===== src/rtl/quick_spi_pkg.sv =====
// quick_spi_pkg: shared definitions for the QuickSPI family.
//   spi_state_t  - controller state encoding (IDLE, SETUP, SHIFT, HOLD)
//   MODE0..MODE3 - SPI mode as {cpol, cpha}
//   READ / WRITE - transfer direction constants shared with quick_spi
package quick_spi_pkg;

  typedef enum logic [1:0] {
    ST_IDLE  = 2'd0,
    ST_SETUP = 2'd1,
    ST_SHIFT = 2'd2,
    ST_HOLD  = 2'd3
  } spi_state_t;

  localparam logic [1:0] MODE0 = 2'b00;
  localparam logic [1:0] MODE1 = 2'b01;
  localparam logic [1:0] MODE2 = 2'b10;
  localparam logic [1:0] MODE3 = 2'b11;

  localparam logic READ  = 1'b1;
  localparam logic WRITE = 1'b0;

endpackage


===== src/rtl/quick_spi_sclk_gen.sv =====
// quick_spi_sclk_gen: SCLK timing for the burst master.
//   clk, reset_n : system clock, synchronous active-low reset
//   enable       : counts while high, counter held at 0 while low
//   shift        : high while SCLK edges are being generated
//   clk_div      : half-period H = clk_div + 1 clk cycles
//   tick         : one-cycle pulse at the end of every half-period
//   leading      : when shift is high, the current tick is a leading edge
module quick_spi_sclk_gen #(
  parameter int CLK_DIV_WIDTH = 8
) (
  input  logic                     clk,
  input  logic                     reset_n,
  input  logic                     enable,
  input  logic                     shift,
  input  logic [CLK_DIV_WIDTH-1:0] clk_div,
  output logic                     tick,
  output logic                     leading
);

  logic [CLK_DIV_WIDTH-1:0] cnt_q;
  logic                     leading_q;

  assign tick    = enable && (cnt_q == clk_div);
  assign leading = leading_q;

  // Reloads to 0 on every tick, so clk_div = all-ones gives H = 2^CLK_DIV_WIDTH.
  always_ff @(posedge clk) begin
    if (!reset_n || !enable) begin
      cnt_q <= '0;
    end else if (tick) begin
      cnt_q <= '0;
    end else begin
      cnt_q <= cnt_q + CLK_DIV_WIDTH'(1);
    end
  end

  // Outside SHIFT the next edge is always a leading one; a word has an even
  // number of edges, so parity carries straight across word boundaries.
  always_ff @(posedge clk) begin
    if (!reset_n || !shift) begin
      leading_q <= 1'b1;
    end else if (tick) begin
      leading_q <= ~leading_q;
    end
  end

endmodule


===== src/rtl/quick_spi_burst_master.sv =====
// quick_spi_burst_master: full-duplex, MSB-first SPI master with bursts of
// num_words words under one slave select, all four SPI modes.
//   clk, reset_n        : system clock, synchronous active-low reset
//   start_transaction   : request, accepted on a clk edge where ready=1
//   ready               : idle; config inputs and tx_data word 0 are latched
//                         on the accepting edge
//   slave, cpol, cpha, clk_div, num_words : per-transaction configuration
//   tx_data / tx_ack    : tx_ack pulses the cycle after tx_data was captured
//   rx_data / rx_valid  : rx_valid pulses when rx_data holds a new word
//   end_of_transaction  : one-cycle pulse when the burst completes
//   mosi, miso, sclk, ss_n : SPI bus
// Handshake: a request is taken only when start_transaction && ready at a
// clk edge; tx_ack and rx_valid are single-cycle strobes with no back-pressure,
// so the host must present the next tx word before the final edge of the
// current word.
module quick_spi_burst_master
  import quick_spi_pkg::*;
#(
  parameter int DATA_WIDTH       = 16,
  parameter int NUMBER_OF_SLAVES = 2,
  parameter int SLAVE_SEL_WIDTH  = 1,
  parameter int CLK_DIV_WIDTH    = 8,
  parameter int BURST_WIDTH      = 8
) (
  input  logic                        clk,
  input  logic                        reset_n,
  input  logic                        start_transaction,
  output logic                        ready,
  input  logic [SLAVE_SEL_WIDTH-1:0]  slave,
  input  logic                        cpol,
  input  logic                        cpha,
  input  logic [CLK_DIV_WIDTH-1:0]    clk_div,
  input  logic [BURST_WIDTH-1:0]      num_words,
  input  logic [DATA_WIDTH-1:0]       tx_data,
  output logic                        tx_ack,
  output logic [DATA_WIDTH-1:0]       rx_data,
  output logic                        rx_valid,
  output logic                        end_of_transaction,
  output logic                        mosi,
  input  logic                        miso,
  output logic                        sclk,
  output logic [NUMBER_OF_SLAVES-1:0] ss_n
);

  localparam int EDGE_W = $clog2(2 * DATA_WIDTH);
  localparam logic [EDGE_W-1:0] LAST_EDGE = EDGE_W'(2 * DATA_WIDTH - 1);

  spi_state_t state_q, state_d;

  logic                        cpha_q;
  logic [CLK_DIV_WIDTH-1:0]    div_q;
  logic [BURST_WIDTH-1:0]      words_rem_q;
  logic [EDGE_W-1:0]           edge_cnt_q;
  logic [DATA_WIDTH-1:0]       tx_sr_q, rx_sr_q, rx_data_q, rx_next;
  logic                        mosi_q, sclk_q, tx_ack_q, rx_valid_q, eot_q;
  logic [NUMBER_OF_SLAVES-1:0] ss_n_q, ss_sel;

  logic tick, leading;
  logic accept, edge_now, last_edge, more_words, sample_now, drive_now, next_word;

  quick_spi_sclk_gen #(.CLK_DIV_WIDTH(CLK_DIV_WIDTH)) u_sclk_gen (
    .clk     (clk),
    .reset_n (reset_n),
    .enable  (state_q != ST_IDLE),
    .shift   (state_q == ST_SHIFT),
    .clk_div (div_q),
    .tick    (tick),
    .leading (leading)
  );

  assign ready      = (state_q == ST_IDLE);
  assign accept     = ready && start_transaction;
  assign edge_now   = (state_q == ST_SHIFT) && tick;
  assign last_edge  = edge_now && (edge_cnt_q == LAST_EDGE);
  assign more_words = (words_rem_q != '0);
  assign next_word  = last_edge && more_words;
  // cpha=0 samples on leading edges, cpha=1 on trailing; the other edge drives.
  assign sample_now = edge_now && (leading != cpha_q);
  assign drive_now  = edge_now && (leading == cpha_q);
  assign rx_next    = sample_now ? {rx_sr_q[DATA_WIDTH-2:0], miso} : rx_sr_q;

  // Out-of-range slave index matches no bit, leaving every select high.
  always_comb begin
    ss_sel = '1;
    for (int i = 0; i < NUMBER_OF_SLAVES; i++) begin
      if (slave == SLAVE_SEL_WIDTH'(i)) ss_sel[i] = 1'b0;
    end
  end

  always_ff @(posedge clk) begin
    if (!reset_n) state_q <= ST_IDLE;
    else          state_q <= state_d;
  end

  always_comb begin
    state_d = state_q;
    case (state_q)
      ST_IDLE:  if (start_transaction) state_d = ST_SETUP;
      ST_SETUP: if (tick) state_d = ST_SHIFT;
      ST_SHIFT: if (last_edge && !more_words) state_d = ST_HOLD;
      ST_HOLD:  if (tick) state_d = ST_IDLE;
      default:  state_d = ST_IDLE;
    endcase
  end

  always_ff @(posedge clk) begin
    if (!reset_n) begin
      cpha_q      <= 1'b0;
      div_q       <= '0;
      words_rem_q <= '0;
      edge_cnt_q  <= '0;
      tx_sr_q     <= '0;
      rx_sr_q     <= '0;
      rx_data_q   <= '0;
      mosi_q      <= 1'b0;
      sclk_q      <= 1'b0;
      ss_n_q      <= '1;
      tx_ack_q    <= 1'b0;
      rx_valid_q  <= 1'b0;
      eot_q       <= 1'b0;
    end else begin
      tx_ack_q   <= 1'b0;
      rx_valid_q <= 1'b0;
      eot_q      <= 1'b0;

      if (accept) begin
        cpha_q      <= cpha;
        div_q       <= clk_div;
        words_rem_q <= (num_words == '0) ? '0 : num_words - BURST_WIDTH'(1);
        edge_cnt_q  <= '0;
        rx_sr_q     <= '0;
        sclk_q      <= cpol;
        ss_n_q      <= ss_sel;
        tx_ack_q    <= 1'b1;
        // cpha=0 presents the MSB before the first edge; cpha=1 drives it on
        // the first leading edge instead.
        if (cpha) begin
          tx_sr_q <= tx_data;
          mosi_q  <= 1'b0;
        end else begin
          tx_sr_q <= {tx_data[DATA_WIDTH-2:0], 1'b0};
          mosi_q  <= tx_data[DATA_WIDTH-1];
        end
      end

      if (edge_now) begin
        sclk_q     <= ~sclk_q;
        edge_cnt_q <= last_edge ? '0 : edge_cnt_q + EDGE_W'(1);
        if (sample_now) rx_sr_q <= rx_next;
        if (last_edge) begin
          rx_data_q  <= rx_next;
          rx_valid_q <= 1'b1;
        end
        if (next_word) begin
          words_rem_q <= words_rem_q - BURST_WIDTH'(1);
          tx_ack_q    <= 1'b1;
          if (cpha_q) begin
            tx_sr_q <= tx_data;
          end else begin
            tx_sr_q <= {tx_data[DATA_WIDTH-2:0], 1'b0};
            mosi_q  <= tx_data[DATA_WIDTH-1];
          end
        end else if (drive_now && !last_edge) begin
          // The final trailing edge of the last word drives nothing.
          mosi_q  <= tx_sr_q[DATA_WIDTH-1];
          tx_sr_q <= {tx_sr_q[DATA_WIDTH-2:0], 1'b0};
        end
      end

      // sclk already sits at cpol here and stays there while idle.
      if ((state_q == ST_HOLD) && tick) begin
        ss_n_q <= '1;
        mosi_q <= 1'b0;
        eot_q  <= 1'b1;
      end
    end
  end

  assign tx_ack             = tx_ack_q;
  assign rx_data            = rx_data_q;
  assign rx_valid           = rx_valid_q;
  assign end_of_transaction = eot_q;
  assign mosi               = mosi_q;
  assign sclk               = sclk_q;
  assign ss_n               = ss_n_q;

endmodule


===== config.mk =====
export PLATFORM = asap7
export DESIGN_NAME = quick_spi_burst_master
export DESIGN_NICKNAME = d
export VERILOG_FILES = /design/src/rtl/quick_spi_pkg.sv /design/src/rtl/quick_spi_sclk_gen.sv /design/src/rtl/quick_spi_burst_master.sv
export SDC_FILE = /design/constraint.sdc
export NUM_CORES = 1
export LEC_CHECK = 0
export BUFFER_PORTS_ARGS = -buffer_cell BUFx3_ASAP7_75t_R
export CAP_MARGIN = 25
export CELL_PAD_IN_SITES_DETAIL_PLACEMENT = 1
export CELL_PAD_IN_SITES_GLOBAL_PLACEMENT = 1
export CORE_ASPECT_RATIO = 2
export CORE_MARGIN = 2.5
export CORE_UTILIZATION = 47
export CORNER = BC
export CTS_CLUSTER_SIZE = 16
export DETAILED_ROUTE_END_ITERATION = 7
export GPL_TIMING_DRIVEN = 0
export PLACE_DENSITY_LB_ADDON = 0.15
export SKIP_LAST_GASP = 1
export SLEW_MARGIN = 20
export SYNTH_ARGS = -nofsm -noshare
export SYNTH_HDL_FRONTEND = slang
export SYNTH_HIERARCHICAL = 1
export SYNTH_MINIMUM_KEEP_SIZE = 0
export SYNTH_SLANG_ARGS = --single-unit
export TNS_END_PERCENT = 5

===== constraint.sdc =====
# times in ps, capacitances in fF
create_clock -name clk -period 380 [get_ports clk]
set_input_delay 19 -clock clk [delete_from_list [all_inputs] [get_ports clk]]
set_output_delay 19 -clock clk [all_outputs]
set_load 10 [all_outputs]

==> impl_results.md, run 1 <==
* Outcome: completed
* R2R cell count at 12
* Core area at between 150 and 200 µm²
* # DRC at 0
* Synth-to-Final Area Change at 16.78%
* Comb pwr share at 0.218
* HPWL after detailed placement at 1444 µm
* Adder-Cell Fraction of Synth Area at 0
* Clock Tree Root: BUFx4
* TritonCTS clock tree: built
* Rel. slew slack at 0.8007
* Share of cells above drive strength 1 at 0.4110
* Total gr overflow at 0
* Hold Crit Start: num_words[1]
* CTS buffer count at 9
* Starting DRT DRC Count at 97
* Pwr Density at ~9400 nW/µm²
* Fin. Hold Viols at 0
* Total Wirelength at 1780 µm
* Worst r2r src: state_q[0]
* FP Rows at 64
* Initial Util at 0.4824
* Clock slew at reported path FFs at 20 ps
* Yosys warnings at 33
* RSZ-0062 raised after global routing: false
* Setup Viol. Count Final at 0
* Routing usage on M4 at 0.02114
* Final period utilization at 0.8687
* M3 usage at 0.1684
* Synth Area per Inst at 0.1291 µm²
* Vias/cell at a little under 7
* First-pass GRT wire length at between 2000 and 3000 µm
* PostCTS Resize Cnt at 0
* Number of global-route vias before repair at approximately 5500
* Worst VDD drop at 2830 µV
* M2 Use GR at 0.1107
* XOR/XNOR Fraction of Synth Area at 0.02919
* Critical Path Sink: rx_data[15]
* H-tree levels at 3
* Post-layout min period at 330.1 ps
* Reg-to-reg endpoint: rx_data[15]
* Switch Pwr at 0.2245 mW
* Setup Skew at between 3 and 4 ps
* Final #Nets at 691
* Switching Fraction at 0.2795
* Top FF cell, synth: DFFHQNx1
* Final hold slack at 1.869 ps
* ANT nets after route at 0
* Die W at ~14 µm
* Max Transition Viols Final at 0
* R2R Setup Slk at 50 ps
* Seq pwr share at 0.466
* Worst Path Required at about 420 ps
* Int Power at 0.5787 mW
* Largest net degree at the start of global routing at 15
* Boundary pin count at 63
* Most crowded layer after global routing: M3
* Clk pwr share at 0.316
* Element type at the critical path start: register
* Simple-Gate Fraction of Synth Area at 0.2549
* Die Y at 22.61 µm
* Port bufs at 61
* Crit path max fanout at 10
* WL/cell at 2.268 µm
* Post-synthesis compound-gate area fraction at 0.2795
* DR pass1 iterations at 4
* Critical Path Start: state_q[0]
* Skew-Pair Late Insertion Delay at just under 50 ps
* Cell Area, Synth at about 73 µm²
* Worst-margin pin slew at 63.78 ps
* Inserted Diodes at 0
* Die area at 312.2 µm²
* Worst min-delay path category: in -> reg
* Total number of vias at 5428
* Clock tree buffer depth at 2
* MaxCap Viol Count at 0
* Static leakage at approximately 56 nW
* Critical path arrival at ~370 ps
* Setup TNS at 0 ps
* GRT Total Usage at 0.06844
* Largest family of logic cells by synthesized area: compound AO/OA/AOI/OAI gates
* Fmax at 3029 MHz
* CP Class: reg -> reg
* Sequential area share after synthesis at 0.3519
* Post-synth ARST share at 0
* Synthesized instance count at 565
* Post-Syn Nets at 604
* Clock sink count at 88
* GP Congestion at 0.5879
* Worst setup EP type: register
* Register bit total from synthesis at 88
* Netlist cell types at 43
-- Yosys cell counts, types with 16 or more instances --
library cell | number | share of area
INVx1 | 50 | 0.030
BUFx2 | 24 | 0.024
AND5x1 | 19 | 0.030
DFFHQNx1 | 88 | 0.35
OR2x2 | 16 | 0.019
NOR2x1 | 29 | 0.035
AOI22x1 | 17 | 0.034
AOI221x1 | 16 | 0.045
AND2x2 | 51 | 0.061
AO21x1 | 65 | 0.078
OA211x2 | 28 | 0.045
NAND2x1 | 34 | 0.041
-- critical path, stage by stage (launching register included) --
cell	delay, ps
DFFHQNx1	53
BUFx2	31
NAND2x1	24
INVx1	11
OR5x1	29
NOR2x1	12
BUFx2	25
INVx1	16
OR4x2	43
BUFx6f	21
AO21x2	21
NAND2x1	8
OA211x2	20
-- routing by layer --
layer / wire, µm / up-vias
M4: 113 / 54
M5: 75 / 0
M3: 1024 / 191
M1: - / 2175
M7: 0 / -
M6: 0 / 0
M2: 566 / 3008
-- power groups by stage --
stage	Sequential [mW]	Combinational [mW]	Clock [mW]
after floorplan	0.387	0.136	0
after global placement	0.387	0.169	0
after detailed placement	0.388	0.172	0
after CTS	0.374	0.176	0.256
after global routing	0.375	0.182	0.265
final	0.374	0.175	0.254
-- sequential cells by signal, summed over array words and instances, names as in the netlist, 2 cells and up --
name              cells
edge_cnt_q            5
tx_sr_q              16
div_q                 8
u_sclk_gen/cnt_q      8
rx_sr_q              16
words_rem_q           8
rx_data              16
state_q               2
ss_n                  2
-- cells by family (layout without fill, tap and decap cells) --
family | after synthesis | count (layout)
AO/OA/AOI/OAI | 175 | 175
XOR/XNOR | 13 | 13
buffers and inverters | 93 | 185
flip-flops | 88 | 88
AND/OR/NAND/NOR | 196 | 196
-- through the flow --
stage	instance area, µm²	util	power, mW	cells	worst slack, ps
5_1_grt	85.15	0.5633	0.8218	785	36.72
3_5_place_dp	81.98	0.5423	0.5594	754	50.35
6_report	85.15	0.5633	0.8033	785	49.90
3_3_place_gp	81.98	0.5423	0.5563	754	54.89
2_1_floorplan	72.91	-	0.5227	565	86.34
4_1_cts	85.15	0.5633	0.8058	785	52.44
-- layout make-up --
| type | count | area (µm²) |
|---|---|---|
| Buffer | 42 | 3.907 |
| Clock buffer | 13 | 1.852 |
| Clock inverter | 3 | 0.2187 |
| Fill cell | 1087 | 66.02 |
| Inverter | 51 | 2.245 |
| Multi-Input combinational cell | 384 | 41.10 |
| Sequential cell | 88 | 25.66 |
| Tap cell | 128 | 3.732 |
| Timing Repair Buffer | 76 | 6.430 |
-- what timing repair did --
| action | in CTS | in global routing |
|---|---|---|
| setup buffers | 0 | 0 |
| endpoints found under the hold margin | 15 | 0 |
| hold buffers | 15 | 0 |
-- cells in the final DEF, fill, tap and decap left out, types with 11 or more instances in the layout --
| cell | synthesis | routed |
|---|---|---|
| DFFHQNx1 | 88 | 88 |
| BUFx3 | 7 | 68 |
| AO21x1 | 65 | 65 |
| AND2x2 | 51 | 51 |
| INVx1 | 50 | 50 |
| BUFx2 | 24 | 39 |
| NAND2x1 | 34 | 34 |
| NOR2x1 | 29 | 29 |
| OA211x2 | 28 | 28 |
| AND5x1 | 19 | 19 |
| AOI22x1 | 17 | 17 |
| AOI221x1 | 16 | 16 |
| OR2x2 | 16 | 16 |
| AND3x1 | 15 | 15 |
| OA21x2 | 15 | 15 |
| OR3x1 | 11 | 11 |
-- worst min-delay path by stage --
| stage | slack, ps | depth (start not counted) | end |
|---|---|---|---|
| after floorplan | 30 | 3 | ss_n[0] |
| after global placement | 40 | 1 | tx_sr_q[14] |
| after detailed placement | 39 | 1 | tx_sr_q[14] |
| after CTS | 0.09 | 4 | words_rem_q[2] |
| after global routing | 0.4 | 4 | tx_sr_q[6] |
| final | 2 | 4 | words_rem_q[2] |
Note: power is estimated with default switching activity, not from simulation.
==> inputs of run 2 (changes only) <==
Settings changed: CTS_BUF_LIST set to BUFx16f_ASAP7_75t_R, SETUP_SLACK_MARGIN set to 2.0.
==> impl_results.md, run 2 (synthesis gave the netlist of run 1 again) <==
* Pwr Density at 10780 nW/µm² (was 9434 nW/µm²)
* Family with the most delay on the worst path: simple AND/OR/NAND/NOR gates (unchanged)
* Seq pwr share at 0.412 (was 0.466)
* Largest net degree at the start of global routing at 15 (unchanged)
* Register area at 25.66 µm² (unchanged)
* Fin. Hold Viols at 0 (unchanged)
* Switch Pwr at 0.2496 mW (was 0.2245 mW)
* Vias/cell at 6.990 (was 6.915)
* Static leakage at 56.86 nW (was 56.04 nW)
* Port bufs at 61 (unchanged)
* Slowest cell delay on critical path at 50 ps (was 53 ps)
* Final Instance Count excl. Fillers at 771 (was 785)
* Outcome: completed (unchanged)
* Post-layout min period at 329.1 ps (was 330.1 ps)
* Total Wirelength at 1773 µm (was 1780 µm)
* Synth-to-Final Area Change at 17.12% (was 16.78%)
* Initial Util at 0.4824 (unchanged)
* Boundary pin count at 63 (unchanged)
* Final #Nets at 677 (was 691)
* Critical path arrival at 357 ps (was 371 ps)
* Worst Path Buf+Inv at 5 (unchanged)
* Rel. slew slack at 0.8001 (was 0.8007)
* GRT Total Usage at 0.06828 (was 0.06844)
* Hold depth at 3 (was 4)
* # DRC at 0 (unchanged)
* CP Class: reg -> reg (unchanged)
* Setup Skew at 4.929 ps (was 3.732 ps)
* Multi-input gate area at 41.10 µm² (unchanged)
* Total gr overflow at 0 (unchanged)
* First-pass GRT wire length at 2748 µm (was 2766 µm)
* Clock tree buffer depth at 2 (unchanged)
* Element type at the critical path start: register (unchanged)
* Worst slack at placement at 50.35 ps (unchanged)
* Worst setup EP type: register (unchanged)
* Number of global-route vias before repair at 5453 (was 5512)
* CTS buffer count at 9 (unchanged)
* Fill cells at 1079 (was 1087)
* Crit path max fanout at 10 (unchanged)
* ANT nets after route at 0 (unchanged)
* H-tree levels at 3 (unchanged)
* GP Congestion at 0.5879 (unchanged)
* Clk pwr share at 0.402 (was 0.316)
* Clock sink count at 88 (unchanged)
* Clock slew at reported path FFs at 11 ps (was 20 ps)
* RSZ-0062 raised after global routing: false (unchanged)
* PostCTS Resize Cnt at 0 (unchanged)
* Worst-margin pin slew at 63.96 ps (was 63.78 ps)
* Fmax at 3038 MHz (was 3029 MHz)
* Most frequent cells in the layout: DFFHQNx1 (88), BUFx3 (68), AO21x1 (65) (unchanged)
* WL/cell at 2.300 µm (was 2.268 µm)
* Worst setup margin at 50.86 ps (was 49.90 ps)
* Comb pwr share at 0.187 (was 0.218)
* R2R cell count at 12 (unchanged)
* Most common cell after layout, fill and taps aside: DFFHQNx1 (unchanged)
* Die W at 13.81 µm (unchanged)
* Die Y at 22.61 µm (unchanged)
* Die area at 312.2 µm² (unchanged)
* HPWL after detailed placement at 1444 µm (unchanged)
* Max Transition Viols Final at 0 (unchanged)
* Worst min-delay path category: in -> reg (unchanged)
* DP Cell Count at 754 (unchanged)
* Setup bufs post-CTS at 0 (unchanged)
* DR pass1 iterations at 4 (unchanged)
* Slowest CP cell: DFFHQNx1 (unchanged)
* Clock Tree Root: BUFx16f (was BUFx4)
* Starting DRT DRC Count at 94 (was 97)
* Final core occ at 0.5649 (was 0.5633)
* MaxCap Viol Count at 0 (unchanged)
* Share of cells above drive strength 1 at 0.3981 (was 0.4110)
* TritonCTS clock tree: built (unchanged)
* Core area at 151.2 µm² (unchanged)
* Int Power at 0.6709 mW (was 0.5787 mW)
* Worst VDD drop at 3822 µV (was 2830 µV)
* Switching Fraction at 0.2712 (was 0.2795)
* Skew-Pair Late Insertion Delay at 40 ps (was 49 ps)
* Worst Path Required at 408 ps (was 420 ps)
* FP Rows at 64 (unchanged)
* Inserted Diodes at 0 (unchanged)
* Final hold slack at 7.874 ps (was 1.869 ps)
* Final period utilization at 0.8662 (was 0.8687)
* Worst path depth at 12 (unchanged)
* Setup Viol. Count Final at 0 (unchanged)
* Total number of vias at 5389 (was 5428)
* Crit-path cells: BUFx2 -> NAND2x1 -> INVx1 -> OR5x1 -> NOR2x1 -> BUFx2 -> INVx1 -> OR4x2 -> BUFx6f -> AO21x2 -> NAND2x1 -> OA211x2 (unchanged)
* Setup TNS at 0 ps (unchanged)
-- run 2: path summary, 6_finish.rpt --
check	startpoint	endpoint	slack, ps
worst min register to register	tx_sr_q[14]	tx_sr_q[14]	39
worst min-delay path	miso	rx_sr_q[0]	8
worst max register to register	state_q[0]	rx_data[15]	51
worst max-delay path	state_q[0]	rx_data[15]	51
-- run 2: power groups by stage --
stage	Sequential [mW]	Clock (mW)	Combinational, mW
2_1_floorplan	0.387	0	0.136
4_1_cts	0.379	0.372	0.172
6_report	0.379	0.370	0.172
5_1_grt	0.379	0.381	0.179
3_3_place_gp	0.387	0	0.169
3_5_place_dp	0.388	0	0.172
-- run 2: worst min-delay path, delay by kind of cell --
family	cells	cell delay, ps
simple gates	1	12
compound gates	1	17
buf+inv	1	10
-- run 2: area by class of cell --
class,instances,share of cell area
plain buffers,42,0.04576
clock buffers,9,0.03381
clock inverters,7,0.005293
inverters,51,0.02629
multi-input cells,384,0.4813
flip-flops and latches,88,0.3005
well taps,128,0.04371
repair buffers,62,0.06334
-- run 2: timing repair --
| item | in CTS | in global routing |
|---|---|---|
| endpoints found under the hold margin | 1 | 0 |
| setup endpoints to repair | 0 | 0 |
| hold buffers | 1 | 0 |
-- run 2: through the flow --
| step | power [mW] | instance area [µm²] |
|---|---|---|
| floorplan | 0.5227 | 72.91 |
| global placement | 0.5563 | 81.98 |
| detailed placement | 0.5594 | 81.98 |
| CTS | 0.9235 | 85.40 |
| global route | 0.9386 | 85.40 |
| finish | 0.9206 | 85.40 |
-- run 2: metal layers --
metal  vias to the layer above  wire length (µm)  GRT usage
M1                        2147                 -          -
M2                        3010               567     0.1096
M3                         184              1024     0.1682
M4                          48               112    0.02401
M5                           0                68    0.02358
M6                           0                 0          0
M7                           -                 0          0
==> inputs of run 3 (changes only) <==
Settings changed: CORE_UTILIZATION 47 to 38.
==> impl_results.md, run 3 (synthesis gave the netlist of run 1 again) <==
* Outcome: completed (unchanged)
* Total Wirelength at 1754 µm (was 1773 µm)
* Die Y at 24.59 µm (was 22.61 µm)
* Crit-path cells: BUFx2 -> NAND2x1 -> INVx1 -> OR5x1 -> NOR2x1 -> BUFx2 -> INVx1 -> OR4x2 -> BUFx6f -> AO21x2 -> NAND2x1 -> OA211x2 (unchanged)
* Clock Tree Root: BUFx16f (unchanged)
* Final #Nets at 676 (was 677)
* Die W at 14.79 µm (was 13.81 µm)
* FP Rows at 71 (was 64)
* Post-layout min period at 334.5 ps (was 329.1 ps)
* Wire length on M3 at 978 µm (was 1024 µm)
* First-pass GRT wire length at 2721 µm (was 2748 µm)
* Pwr Density at 11010 nW/µm² (was 10780 nW/µm²)
* Total number of vias at 5257 (was 5389)
* Hold Buf Count CTS at 0 (was 1)
* Fin. Hold Viols at 0 (unchanged)
* Final period utilization at 0.8804 (was 0.8662)
* Slowest CP cell: DFFHQNx1 (unchanged)
* DR pass1 iterations at 4 (unchanged)
* Worst min-delay path category: in -> reg (unchanged)
* Element type at the critical path start: register (unchanged)
* Crit path max fanout at 10 (unchanged)
* DR WL M4 at 129 µm (was 112 µm)
* HPWL after detailed placement at 1449 µm (was 1444 µm)
* Starting DRT DRC Count at 105 (was 94)
* ANT nets after route at 0 (unchanged)
* Most common cell after layout, fill and taps aside: DFFHQNx1 (unchanged)
* Total power at 0.9465 mW (was 0.9206 mW)
* GP Congestion at 0.5726 (was 0.5879)
* Slowest cell delay on critical path at 50 ps (about the same)
* Core area at 186.3 µm² (was 151.2 µm²)
* Clock tree buffer depth at 2 (unchanged)
* Worst setup EP type: register (unchanged)
* CTS buffer count at 9 (unchanged)
* Setup Skew at 4.324 ps (was 4.929 ps)
* Worst VDD drop at 4110 µV (was 3822 µV)
* Boundary pin count at 63 (unchanged)
* PostCTS Resize Cnt at 0 (unchanged)
* Most frequent cells in the layout: DFFHQNx1 (88), BUFx3 (68), AO21x1 (65) (unchanged)
* Inserted Diodes at 0 (unchanged)
* Die area at 363.8 µm² (was 312.2 µm²)
* MaxCap Viol Count at 0 (unchanged)
* Setup TNS at 0 ps (unchanged)
* Max Transition Viols Final at 0 (unchanged)
* Clock sink count at 88 (unchanged)
* Rel. slew slack at 0.7919 (was 0.8001)
* M2 Routed Length at 602 µm (was 567 µm)
* Largest net degree at the start of global routing at 15 (unchanged)
* Worst Path Required at 408 ps (about the same)
* # DRC at 0 (unchanged)
* Fill cells at 1225 (was 1079)
* TritonCTS clock tree: built (unchanged)
* Fmax at 2989 MHz (was 3038 MHz)
* Port bufs at 61 (unchanged)
* Vias/cell at 6.705 (was 6.990)
* Initial Util at 0.3913 (was 0.4824)
* Setup Viol. Count Final at 0 (unchanged)
* Static leakage at 57.11 nW (was 56.86 nW)
* Skew-Pair Late Insertion Delay at 40 ps (about the same)
* Synth-to-Final Area Change at 17.94% (was 17.12%)
* GRT Total Usage at 0.05853 (was 0.06828)
* Critical path arrival at 363 ps (was 357 ps)
* Worst-margin pin slew at 66.59 ps (was 63.96 ps)
* RSZ-0062 raised after global routing: false (unchanged)
* Number of global-route vias before repair at 5235 (was 5453)
* Clock slew at reported path FFs at 9 ps (was 11 ps)
* Share of cells above drive strength 1 at 0.3956 (was 0.3981)
* Total gr overflow at 0 (unchanged)
* CP Class: reg -> reg (unchanged)
* Setup bufs post-CTS at 0 (unchanged)
* H-tree levels at 3 (unchanged)
* WL/cell at 2.237 µm (was 2.300 µm)
-- run 3: changes by cell type in the layout (fill, tap and decap cells not counted) --
cell     previous run  this run
BUFx2              25        24
INVx1              50        51
INVx3               3         1
INVx2               5         4
INVx5               0         1
BUFx16f             9        10
-- run 3: final cells by class --
class / instances / area (µm²) / share of cell area
plain buffers: 42 / 3.907 / 0.04544
clock buffers: 10 / 3.208 / 0.03730
clock inverters: 6 / 0.3937 / 0.004578
inverters: 51 / 2.245 / 0.02611
multi-input cells: 384 / 41.10 / 0.4780
flip-flops and latches: 88 / 25.66 / 0.2984
well taps: 142 / 4.141 / 0.04815
repair buffers: 61 / 5.336 / 0.06205
-- run 3: path summary, 6_finish.rpt --
kind | startpoint | to | slack (ps) | cells after the start
worst max-delay path | state_q[0] | rx_data[13] | 45 | 12
worst min-delay path | slave | ss_n[0] | 3 | 4
worst max register to register | state_q[0] | rx_data[13] | 45 | 12
worst min register to register | tx_sr_q[14] | tx_sr_q[14] | 41 | 1
-- run 3: power by group --
| part | switching (mW) | internal [mW] |
|---|---|---|
| sequential | 0.00932 | 0.369 |
| combinational | 0.0917 | 0.0798 |
| clock | 0.152 | 0.244 |
| total | 0.253 | 0.694 |
-- run 3: per-layer routing --
metal	global-route usage	up-vias
M7	0	-
M6	0	2
M5	0.01583	2
M4	0.02738	36
M3	0.1353	155
M2	0.1016	2916
M1	-	2146
-- run 3: worst max-delay path, delay by kind of cell (launching register included) --
kind / cells / cell delay, ps
flops: 1 / 50
compound gates: 2 / 41
buf+inv: 5 / 106
simple gates: 5 / 120
-- run 3: per-stage QoR --
step	util	hold WS, ps	area (µm²)	cells	setup WS [ps]
floorplan	-	29.96	72.91	565	86.34
global placement	0.4422	39.21	82.39	768	49.34
global route	0.4615	2.446	85.99	784	36.49
CTS	0.4615	1.308	85.99	784	48.50
detailed placement	0.4422	40.66	82.39	768	45.90
finish	0.4615	3.171	85.99	784	45.46
